`src/rtl/vault_pkg.sv`:
```
// Shared types and constants for the five-phase vault controller.
// Sequence constants are packed with element 0 in the least-significant slot.
package vault_pkg;

  typedef enum logic [2:0] {
    ST_CODE     = 3'd0,
    ST_SWITCH   = 3'd1,
    ST_MAZE     = 3'd2,
    ST_PLATES   = 3'd3,
    ST_TIMELOCK = 3'd4,
    ST_DONE     = 3'd5,
    ST_ALARM    = 3'd6
  } phase_t;

  // Oldest code bit sits in the MSB
  localparam logic [3:0] CODE_SEQ   = 4'b1011;
  localparam logic [3:0] SWITCH_KEY = 4'b1101;

  localparam int MAZE_W   = 3;
  localparam int MAZE_LEN = 5;
  localparam logic [MAZE_W*MAZE_LEN-1:0] MAZE_SEQ =
    {3'b000, 3'b010, 3'b001, 3'b011, 3'b000};

  localparam int PLATE_W   = 8;
  localparam int PLATE_LEN = 3;
  localparam logic [PLATE_W*PLATE_LEN-1:0] PLATE_SEQ =
    {8'hF0, 8'hCC, 8'hAA};

  localparam int DEF_MAX_ERRORS     = 3;
  localparam int DEF_TL_STEP        = 4;
  localparam int DEF_TIMEOUT_CYCLES = 64;

  function automatic int cnt_width(input int n);
    return (n > 1) ? $clog2(n) : 1;
  endfunction

endpackage

```
`src/rtl/vault_seq_tracker.sv`:
```
// Tracks entry of a fixed value sequence: accepts matches, tolerates repeats of
// the last accepted value, and flags anything else as an error.
module vault_seq_tracker
  import vault_pkg::*;
#(
  parameter int                       WIDTH     = 3,
  parameter int                       LENGTH    = 5,
  parameter logic [WIDTH*LENGTH-1:0]  SEQ       = '0,
  parameter bit                       IDLE_ZERO = 1'b0
) (
  input  logic             clk,
  input  logic             reset,
  input  logic             enable,
  input  logic [WIDTH-1:0] sample,
  output logic             done,
  output logic             error
);

  localparam int IW = cnt_width(LENGTH);

  logic [IW-1:0]    idx;
  logic [WIDTH-1:0] last;
  logic             has_last;
  logic [WIDTH-1:0] expected;
  logic             is_idle;
  logic             is_match;
  logic             is_hold;

  always_comb begin
    expected = SEQ[int'(idx)*WIDTH +: WIDTH];
    is_idle  = IDLE_ZERO && (sample == '0);
    is_match = !is_idle && (sample == expected);
    is_hold  = !is_idle && !is_match && has_last && (sample == last);
    error    = enable && !is_idle && !is_match && !is_hold;
    done     = enable && is_match && (idx == IW'(LENGTH - 1));
  end

  // An error restarts the sequence and forgets the last accepted value
  always_ff @(posedge clk or negedge reset) begin
    if (!reset) begin
      idx      <= '0;
      last     <= '0;
      has_last <= 1'b0;
    end else if (enable) begin
      if (is_match) begin
        last     <= sample;
        has_last <= 1'b1;
        idx      <= done ? '0 : idx + IW'(1);
      end else if (error) begin
        idx      <= '0;
        has_last <= 1'b0;
      end
    end
  end

endmodule

```
`src/rtl/vault_top.sv`:
```
// Vault puzzle controller: code lock, switch room, maze, plates, time lock.
// Optional per-phase timeout hardware is built when VAULT_TIMEOUT_EN is defined.
module vault_top
  import vault_pkg::*;
#(
  parameter int MAX_ERRORS     = DEF_MAX_ERRORS,
  parameter int TL_STEP        = DEF_TL_STEP
`ifdef VAULT_TIMEOUT_EN
  ,
  parameter int TIMEOUT_CYCLES = DEF_TIMEOUT_CYCLES
`endif
) (
  input  logic       clk,
  input  logic       reset,
  input  logic       code_in,
  input  logic [3:0] switch_in,
  input  logic [2:0] dir_in,
  input  logic [7:0] plate_in,
  output logic [1:0] time_lock_out,
  output logic       all_done,
  output logic       alarm
);

  localparam int EW = cnt_width(MAX_ERRORS + 1);
  localparam int SW = cnt_width(TL_STEP);

  phase_t        state;
  phase_t        next_state;
  logic [2:0]    code_hist;
  logic          code_hit;
  logic          maze_done;
  logic          maze_err;
  logic          plate_done;
  logic          plate_err;
  logic [EW-1:0] err_cnt;
  logic [EW-1:0] err_next;
  logic [SW-1:0] step_cnt;
  logic          step_wrap;
  logic [1:0]    tl_count;

  vault_seq_tracker #(
    .WIDTH     (MAZE_W),
    .LENGTH    (MAZE_LEN),
    .SEQ       (MAZE_SEQ),
    .IDLE_ZERO (1'b0)
  ) u_maze (
    .clk    (clk),
    .reset  (reset),
    .enable (state == ST_MAZE),
    .sample (dir_in),
    .done   (maze_done),
    .error  (maze_err)
  );

  vault_seq_tracker #(
    .WIDTH     (PLATE_W),
    .LENGTH    (PLATE_LEN),
    .SEQ       (PLATE_SEQ),
    .IDLE_ZERO (1'b1)
  ) u_plates (
    .clk    (clk),
    .reset  (reset),
    .enable (state == ST_PLATES),
    .sample (plate_in),
    .done   (plate_done),
    .error  (plate_err)
  );

  assign code_hit  = ({code_hist, code_in} == CODE_SEQ);
  assign step_wrap = (step_cnt == SW'(TL_STEP - 1));
  assign err_next  = ((maze_err || plate_err) && (err_cnt != EW'(MAX_ERRORS)))
                     ? err_cnt + EW'(1) : err_cnt;

`ifdef VAULT_TIMEOUT_EN
  localparam int TW = cnt_width(TIMEOUT_CYCLES);

  logic [TW-1:0] tmo_cnt;
  logic          timed_phase;
  logic          tmo_hit;

  assign timed_phase = (state == ST_SWITCH) || (state == ST_MAZE) || (state == ST_PLATES);
  assign tmo_hit     = timed_phase && (tmo_cnt == TW'(TIMEOUT_CYCLES - 1));

  // Restarts on every phase change, so each timed phase gets a fresh budget
  always_ff @(posedge clk or negedge reset) begin
    if (!reset) begin
      tmo_cnt <= '0;
    end else if (next_state != state) begin
      tmo_cnt <= '0;
    end else if (timed_phase) begin
      tmo_cnt <= tmo_cnt + TW'(1);
    end
  end
`endif

  always_ff @(posedge clk or negedge reset) begin
    if (!reset) begin
      state <= ST_CODE;
    end else begin
      state <= next_state;
    end
  end

  // Error-driven alarm overrides any phase advance decided in the same cycle
  always_comb begin
    next_state = state;
    case (state)
      ST_CODE:     if (code_hit) next_state = ST_SWITCH;
      ST_SWITCH:   if (switch_in == SWITCH_KEY) next_state = ST_MAZE;
      ST_MAZE:     if (maze_done) next_state = ST_PLATES;
      ST_PLATES:   if (plate_done) next_state = ST_TIMELOCK;
      ST_TIMELOCK: if (step_wrap && (tl_count == 2'd3)) next_state = ST_DONE;
      ST_DONE:     next_state = ST_DONE;
      ST_ALARM:    next_state = ST_ALARM;
      default:     next_state = ST_CODE;
    endcase
`ifdef VAULT_TIMEOUT_EN
    if (tmo_hit && (next_state == state)) next_state = ST_ALARM;
`endif
    if (err_next == EW'(MAX_ERRORS)) next_state = ST_ALARM;
  end

  always_ff @(posedge clk or negedge reset) begin
    if (!reset) begin
      code_hist <= '0;
    end else if (state == ST_CODE) begin
      code_hist <= {code_hist[1:0], code_in};
    end
  end

  always_ff @(posedge clk or negedge reset) begin
    if (!reset) begin
      err_cnt <= '0;
    end else begin
      err_cnt <= err_next;
    end
  end

  // Count 3 is held for a full step before the vault opens
  always_ff @(posedge clk or negedge reset) begin
    if (!reset) begin
      step_cnt <= '0;
      tl_count <= 2'd0;
    end else if (next_state == ST_ALARM) begin
      step_cnt <= '0;
      tl_count <= 2'd0;
    end else if (state == ST_TIMELOCK) begin
      if (step_wrap) begin
        step_cnt <= '0;
        if (tl_count != 2'd3) tl_count <= tl_count + 2'd1;
      end else begin
        step_cnt <= step_cnt + SW'(1);
      end
    end
  end

  always_ff @(posedge clk or negedge reset) begin
    if (!reset) begin
      all_done <= 1'b0;
      alarm    <= 1'b0;
    end else begin
      all_done <= (next_state == ST_DONE);
      alarm    <= (next_state == ST_ALARM);
    end
  end

  assign time_lock_out = tl_count;

endmodule

```
`config.mk`:
```
export PLATFORM = ihp-sg13g2
export DESIGN_NAME = vault_top
export DESIGN_NICKNAME = d
export VERILOG_FILES = /design/src/rtl/vault_pkg.sv /design/src/rtl/vault_seq_tracker.sv /design/src/rtl/vault_top.sv
export SDC_FILE = /design/constraint.sdc
export NUM_CORES = 1
export LEC_CHECK = 0
export BUFFER_PORTS_ARGS = -buffer_cell sg13g2_buf_1
export CAP_MARGIN = 25
export CORE_UTILIZATION = 58
export CTS_CLUSTER_SIZE = 8
export DETAILED_ROUTE_END_ITERATION = 8
export GPL_TIMING_DRIVEN = 0
export PLACE_DENSITY = 0.77
export SETUP_SLACK_MARGIN = 0.15
export SLEW_MARGIN = 20
export SYNTH_ARGS = -nofsm -noshare
export SYNTH_HDL_FRONTEND = slang
export SYNTH_SLANG_ARGS = --single-unit
```
`constraint.sdc`:
```
create_clock -name clk -period 1.6 [get_ports clk]
set_input_delay 0.32 -clock clk [delete_from_list [all_inputs] [get_ports clk]]
set_output_delay 0.32 -clock clk [all_outputs]
set_load 0.02 [all_outputs]
```
### Word-level counts from Yosys, hierarchy flattened

Index checks and enable logic that the tools add are counted.

| operators by class | value |
|---|---|
| add/sub/neg operators | 5 |
| $mul | 1 |
| div/mod/pow operators | 0 |
| $lt $le $gt $ge | 0 |
| eq/ne operators | 21 |
| shift operators | 2 |
| multiplexer cells | 25 |
| bitwise operators | 0 |
| reductions and logical operators | 35 |

Operators with widths:

| kind | number |
|---|---|
| $shiftx 15x32->3 const A | 1 |
| $mux 3 | 9 |
| $shiftx 24x6->8 const A | 1 |
| $mux 2 | 11 |
| $pmux 3 s7 | 1 |
| $eq 3x3->1 const B | 6 |
| $logic_and 1x1->1 | 17 |
| $eq 8x8->1 | 2 |
| $reduce_bool 2->1 | 5 |
| $add 2x1->2 const B | 4 |
| $eq 2x2->1 const B | 4 |
| $eq 4x4->1 const B | 2 |
| $logic_not 8->1 | 1 |
| $reduce_and 2->1 | 4 |
| $eq 3x2->1 const B | 2 |
| $eq 3x3->1 | 2 |
| $logic_not 1->1 | 5 |
| $mul 3x2->5 const B | 1 |
| $mux 1 | 4 |
| $ne 2x2->1 const B | 2 |
| $add 3x1->3 const B | 1 |
| $eq 3x1->1 const B | 1 |
| $logic_not 3->1 | 1 |
| $reduce_and 3->1 | 1 |
| $logic_or 1x1->1 | 1 |

| word-level totals | value |
|---|---|
| flip-flop bits (word level) | 32 |
| bits in latches | 0 |
| bits in writable memories | 0 |
| memory bits (read-only) | 0 |
| bits of input ports | 18 |
| output and inout bits | 4 |
| logic and storage cells | 102 |
| memories kept | 0 |

### Longest topological paths before layout

Gate-level depths: netlist of run 1.

| depth | value |
|---|---|
| depth after elaboration | 17 |
| mapped depth | 8 |
| gate-level depth less buffers | 6 |

### Hierarchy

A second synthesis of run 1 with hierarchy kept.

| second synthesis, totals | value |
|---|---|
| cell total of the unflattened synthesis | 198 |
| area, all modules | 3,363.8 µm² |

Modules (own cells, without submodules):

| module | instances | cells each | area each (µm²) | seq. area each (µm²) |
|---|---|---|---|---|
| vault_seq_tracker at u_plates | 1 | 79 | 1,335.4 | 538.9 |
| vault_top | 1 | 74 | 1,270.0 | 685.8 |
| vault_seq_tracker at u_maze | 1 | 45 | 758.4 | 342.9 |

### Worst setup path before layout of run 1

No wires, ideal clock.

| timing | value |
|---|---|
| path kind | input-to-reg |
| start | input port plate_in[5] |
| end | register state[2] |
| setup time | 0.122 ns |
| arrival time | 1.181 ns |
| required time | 1.478 ns |
| setup slack | 0.298 ns |
| cell stages on the path | 7 |
| buffers on the path | 1 |
| path through | xnor2_1 -> nor2_2 -> nand3_1 -> nor4_2 -> buf_8 -> a22oi_1 -> nand2_1 |

| on the way | value |
|---|---|
| longest elaborated chain between the ends | 14 |
| elaborated cells on any way between the ends | 22 |
| those cells by class | eq/ne: 3; mux: 4; reduce/logical: 15 |

Ends and longest elaborated chain:

| what | RTL line | source |
|---|---|---|
| start, declared | vault_top.sv:18 | `input logic [7:0] plate_in,` |
| $logic_not 8->1 | vault_seq_tracker.sv:31 | `is_idle = IDLE_ZERO && (sample == '0);` |
| $logic_not 1->1 | vault_seq_tracker.sv:32, vault_seq_tracker.sv:33, vault_seq_tracker.sv:34 |  |
| $logic_and 1x1->1 | vault_seq_tracker.sv:32 | `is_match = !is_idle && (sample == expected);` |
| $logic_not 1->1 | vault_seq_tracker.sv:33, vault_seq_tracker.sv:34 |  |
| $logic_and 1x1->1 (3 in a row) | vault_seq_tracker.sv:33 | `is_hold = !is_idle && !is_match && has_last && (sample == last);` |
| $logic_not 1->1 | vault_seq_tracker.sv:34 | `error = enable && !is_idle && !is_match && !is_hold;` |
| $logic_and 1x1->1 | vault_seq_tracker.sv:34 |  |
| $logic_or 1x1->1 | vault_top.sv:71 | `assign err_next = ((maze_err \|\| plate_err) && (err_cnt != EW'(MAX_ERRORS)))` |
| $logic_and 1x1->1 | vault_top.sv:71 |  |
| $mux 2 | vault_top.sv:72 | `? err_cnt + EW'(1) : err_cnt;` |
| $eq 2x2->1 | vault_top.sv:120 | `if (err_next == EW'(MAX_ERRORS)) next_state = ST_ALARM;` |
| $mux 3 * | vault_top.sv:120 |  |
| net next_state[2] | vault_top.sv:28 | `phase_t next_state;` |
| end signal, assigned | vault_top.sv:100 | `state <= next_state;` |
| end, declared | vault_top.sv:27 | `phase_t state;` |

The timed path passes the listed nets; every way through them passes the cells marked *.
A chain may end at the register's enable or synchronous reset.

### Final worst setup path of run 1

| timing | value |
|---|---|
| start | input port plate_in[7] |
| end | register u_plates.last[5] |

| on the way | value |
|---|---|
| longest elaborated chain between the ends | 4 |
| elaborated cells on any way between the ends | 5 |
| those cells by class | eq/ne: 1; reduce/logical: 4 |

Ends and longest elaborated chain:

| what | RTL line | source |
|---|---|---|
| $logic_not 8->1 | vault_seq_tracker.sv:31 |  |
| $logic_not 1->1 | vault_seq_tracker.sv:32 |  |
| $logic_and 1x1->1 * | vault_seq_tracker.sv:32 |  |
| $reduce_and 2->1 (no line) * | n/a |  |
| end signal, assigned | vault_seq_tracker.sv:46 | `last <= sample;` |
| end, declared | vault_seq_tracker.sv:22 | `logic [WIDTH-1:0] last;` |

Mark *: on every way between the ends. The rest lies on a longest branch, timed or not.

==> results.json, run 1 <==
{
  "status": "completed",
  "drv_fanout": 0,
  "min_path_type": "primary input to register",
  "final-setup-viol-count": 0,
  "syn_area_per_cell_um2": 17.12,
  "power_density_mw_per_mm2": 399.4,
  "dr.pass1.iters": 4,
  "synth_comb_area_leader": "simple AND/OR/NAND/NOR gates",
  "clock_latency_ns": 0.22,
  "cts.htree.levels": 3,
  "cts_tree": "built",
  "drive_gt1_frac": 0.1573,
  "dieHeight_um": 110.5,
  "die-area_mm2": 0.01220,
  "fin_skew_ns": 0.007396,
  "yosysSeqAreaShare": 0.4745,
  "placed_cells": 223,
  "clk_pin_slew_ns": 0.03,
  "via_per_inst": 6.565,
  "area_growth_pct": 17.63,
  "clock_path_buffers": 2,
  "drc": 0,
  "syn_inst": 193,
  "ys_warn_count": 1,
  "routed_wl_um": 6013,
  "track_usage": 0.07220,
  "n_antenna_cell": 0,
  "synthMuxAreaShare": 0.05107,
  "worstMarginPinSlew_ns": 0.2823,
  "synth_simple_gate_area_frac": 0.2576,
  "final-hold-violation-count": 0,
  "avgRoutedWirePerCell_um": 24.25,
  "die_x_um": 110.5,
  "min_period_over_period": 0.8854,
  "cts_sinks": 32,
  "core_mm2": 0.005378,
  "slew_headroom": 0.8874,
  "cts_root_buf": "buf_4",
  "synth_flop_cell": "dfrbpq_1",
  "syn_area_mm2": 0.003304,
  "nets": 268,
  "hold_ws_ns": 0.2815,
  "grt_overflow_total": 0,
  "setup.worst_path.start_class": "primary input",
  "final_cells": 248,
  "synth-xor-area-share": 0.05711,
  "worst_ep_arrival_time_ns": 1.51,
  "pre_cts_slack_ns": -0.3168,
  "gp_congestion": 0.4864,
  "dp_hpwl_um": 4585,
  "ir_drop_mv": 2.688,
  "taps": 0,
  "initial_core_util": 0.6144,
  "cap_viol_max_count": 0,
  "placementRows": 19,
  "nFillCells": 248,
  "period_needed_ns": 1.417,
  "grt_max_degree": 9,
  "drt_iter0_drc": 152,
  "numCtsBuffers": 9,
  "ys_ff_latch": 32,
  "synth_cell_types": 34,
  "setup.worst_path.end_class": "register",
  "drv_slew": 0,
  "ant_nets": 0,
  "worst-endpoint-required_ns": 1.69,
  "grt_pass1_wl_um": 9928,
  "fmax_ghz": 0.7059,
  "synth_compound_area_frac": 0.1197,
  "grt_pass1_vias": 1632,
  "p_leak_nw": 117.4,
  "setup_ws_ns": 0.1833,
  "via_count": 1628,
  "cts.hold.buffers_added": 0,
  "rsz0062_at_grt": "true",
  "critPathKind": "primary input to register",
  "antenna_found_initial": 0,
  "crit_path_max_fanout": 6,
  "io_buffers": 21,
  "syn_nets": 211,
  "io_pins": 22
}
## state kept, by name, indices dropped and copies added, names as in the netlist
signal	cells
u_maze.idx	3
alarm	1
time_lock_out	2
state	3
u_maze.last	3
u_plates.last	8
u_maze.has_last	1
u_plates.has_last	1
code_hist	3
all_done	1
step_cnt	2
u_plates.idx	2
err_cnt	2
## final timing paths
check,startpoint,to,slack (ns),depth (start not counted)
min in group asynchronous,reset,u_maze.idx[1],0.46,2
max,plate_in[7],u_plates.last[5],0.18,8
min reg2reg,u_plates.last[0],u_plates.last[0],0.29,1
max in group asynchronous,reset,code_hist[1],0.56,4
min,code_in,code_hist[0],0.28,3
max reg2reg,u_plates.idx[1],u_plates.last[5],0.19,8
## cell usage in the layout (no fill, tap or decap), types with 4 or more instances in the layout
cell      Yosys  routed
xor2_1       11      11
nor2b_1       9       9
nand2_1      15      15
and2_1        6       6
a21o_1        8       8
nand2b_1      7       7
inv_1        10      10
buf_1         0      39
and3_1        4       4
buf_4         0      10
buf_2         1       5
nor2_1        8       6
mux2_1        6       6
dfrbpq_1     32      29
or2_1         5       5
nor3_1        9       7
nor2_2        2       4
a21oi_1       6       6
a22oi_1       5       5
o21ai_1      14      14
nor4_1        8       6
## final cells by class
type | count | area (µm²) | share of cell area
timing repair buffer | 46 | 402.8 | 0.1036
inverter | 10 | 54.43 | 0.01401
clock buffer | 9 | 130.6 | 0.03361
sequential | 32 | 1573 | 0.4048
multi-input combinational | 148 | 1647 | 0.4239
buffer | 3 | 78.02 | 0.02007
## routing by layer
metal | track usage | vias up | routed length (µm)
Metal2 | 0.1979 | 740 | 3197
Metal3 | 0.1034 | 71 | 2455
Metal4 | 0 | 0 | 361
Metal1 | - | 817 | -
Metal5 | 0 | - | 0
## synthesized netlist by cell type (7+ instances only)
library cell,instances,share of area
nand2_1,15,0.033
nand2b_1,7,0.019
inv_1,10,0.016
a21o_1,8,0.031
o21ai_1,14,0.038
nor4_1,8,0.026
nor2b_1,9,0.025
nor2_1,8,0.018
nor3_1,9,0.025
dfrbpq_1,32,0.47
xor2_1,11,0.048
## logic make-up after synthesis
family                    after synthesis
and+or+nand+nor                        89
AOI/OAI and AO/OA                      37
DFF                                    32
xor gates and xnor gates               13
buffers and inverters                  13
muxes                                   9
## critical path: stages
cell	delay [ns]
buf_1	0.11
nand2_1	0.13
o21ai_1	0.13
a221oi_1	0.12
buf_2	0.12
nor4_2	0.21
buf_4	0.18
mux2_2	0.18
## what timing repair did
action,4_1_cts,5_1_grt
setup buffers,6,10
gates resized for setup,5,14
pin swaps,4,6
setup endpoints to repair,19,22
## through the flow
step                      setup TNS [ns]  power, mW  cell area, µm²  utilization
final                                  0      1.552            3886       0.7227
after floorplan                        0      1.129            3304            -
after CTS                              0      1.556            3714       0.6906
after detailed placement          -2.610      1.172            3522       0.6549
after global placement          -0.09166      1.163            3456       0.6427
after global routing                   0      1.615            3886       0.7227
## report_power, final
part | internal (mW) | total, mW | switching, mW
combinational | 0.0390 | 0.0930 | 0.0540
sequential | 1.07 | 1.08 | 0.00921
clock | 0.205 | 0.382 | 0.176
total | 1.31 | 1.55 | 0.239
Power figures use the tool's default switching activity.
==> run 2: changes to the inputs <==
CORE_MARGIN = 30   (was unset)
==> results.json, run 2 (same netlist as run 1, synthesis figures left out) <==
{
  "status": "completed",
  "initial_core_util": 0.6144,
  "drv_fanout": 0,
  "cap_viol_max_count": 0,
  "ant_nets": 0,
  "drv_slew": 0,
  "cpMostUsedCell": "buf_16",
  "metal2Wirelength_um": 3076,
  "top_register": "u_plates.last",
  "critPathKind": "register to register",
  "setup.worst_path.end_class": "register",
  "cts.htree.levels": 3,
  "setup_ws_ns": 0.2063,
  "min_path_type": "primary input to register",
  "grt_overflow_total": 0,
  "path_buf_inv": 5,
  "routed_wl_um": 5840,
  "dr.pass1.iters": 4,
  "crit_chain": "buf_16, buf_16, inv_1, nor4_1, a221oi_1, buf_1, or3_2, a22oi_1, buf_2, and4_1",
  "wl_metal4_um": 130,
  "cts_root_buf": "buf_4",
  "worst-endpoint-required_ns": 1.70,
  "numCtsBuffers": 9,
  "crit_path_max_fanout": 8,
  "io_pins": 22,
  "taps": 0,
  "placed_cells": 223,
  "crit_family": "simple AND/OR/NAND/NOR gates",
  "grt_max_degree": 9,
  "via_count": 1566,
  "area_growth_pct": 15.60,
  "pre_cts_slack_ns": -0.3448,
  "final_cells": 244,
  "track_usage": 0.04418,
  "grt_pass1_wl_um": 9057,
  "mostFrequentLayoutCells": "buf_1 (37), dfrbpq_1 (31), nand2_1 (15), o21ai_1 (14)",
  "cts_tree": "built",
  "cts.hold.buffers_added": 0,
  "dr.max_layer_used": "Metal4",
  "nFillCells": 254,
  "clock_path_buffers": 2,
  "wl_metal3_um": 2633,
  "drt_iter0_drc": 82,
  "p_leak_nw": 119.6,
  "clock_latency_ns": 0.22,
  "core_mm2": 0.005378,
  "fmax_ghz": 0.7175,
  "rsz0062_at_grt": "true",
  "grt_pass1_vias": 1498,
  "cpMaxStageDelayCell": "dfrbpq_2",
  "fin_tns_setup_ns": 0,
  "fin_area_mm2": 0.003819,
  "clk_pin_slew_ns": 0.04,
  "via_per_inst": 6.418,
  "min_period_over_period": 0.8710,
  "ir_drop_mv": 3.316,
  "fin_util": 0.7102,
  "worstMarginPinSlew_ns": 0.3099,
  "largest_register_ffs": 8,
  "gp_congestion": 0.5130,
  "setup.worst_path.start_class": "register",
  "avgRoutedWirePerCell_um": 23.93,
  "placed_area_mm2": 0.003522,
  "period_needed_ns": 1.394,
  "dieHeight_um": 135.5,
  "nets": 264,
  "layout_commonest_cell": "buf_1",
  "final-setup-viol-count": 0,
  "io_buffers": 21,
  "critPathMaxStageDelay_ns": 0.20,
  "die_x_um": 135.5,
  "antenna_found_initial": 0,
  "n_antenna_cell": 0,
  "worst_ep_arrival_time_ns": 1.49,
  "drc": 0,
  "die-area_mm2": 0.01835,
  "hold_ws_ns": 0.2711,
  "dp_hpwl_um": 4431,
  "placementRows": 19,
  "final-hold-violation-count": 0,
  "cts_sinks": 32,
  "power_density_mw_per_mm2": 406.8,
  "power.total_mw": 1.554,
  "slew_headroom": 0.8764,
  "fin_skew_ns": 0.005299,
  "drive_gt1_frac": 0.1311
}
[run 2: report_power, final]
part	switching (mW)	internal, mW
Combinational	0.0504	0.0372
Clock	0.185	0.205
Sequential	0.00865	1.07
[run 2: final cells by class]
class | count | area, µm² | share of cell area
buffer | 3 | 78.02 | 0.02043
multi-input combinational | 148 | 1626 | 0.4257
sequential | 32 | 1569 | 0.4109
clock buffer | 9 | 130.6 | 0.03420
timing repair buffer | 42 | 361.1 | 0.09454
inverter | 10 | 54.43 | 0.01425
[run 2: path summary, 6_finish.rpt]
check | cells after the start | slack, ns | to | from
worst max-delay path | 10 | 0.21 | time_lock_out[0] | u_plates.idx[0]
min in group asynchronous | 2 | 0.45 | u_maze.last[2] | reset
worst max register to register | 10 | 0.21 | time_lock_out[0] | u_plates.idx[0]
worst min register to register | 1 | 0.29 | u_maze.last[2] | u_maze.last[2]
worst min-delay path | 3 | 0.27 | code_hist[0] | code_in
max in group asynchronous | 3 | 0.85 | u_maze.last[1] | reset
[run 2: layer usage]
| layer | GRT usage | vias up |
|---|---|---|
| Metal3 | 0.07405 | 28 |
| Metal5 | 0 | - |
| Metal1 | - | 810 |
| Metal4 | 0 | 0 |
| Metal2 | 0.1060 | 728 |
[run 2: worst min-delay path, stage by stage]
cell	delay, ns
buf_1	0.06
nand2_1	0.03
o21ai_1	0.04
[run 2: what timing repair did]
action | 4_1_cts | 5_1_grt
pin swaps | 3 | 5
setup buffers | 6 | 6
endpoints found under the hold margin | 0 | 0
setup endpoints to repair | 19 | 20
resized for setup | 6 | 7
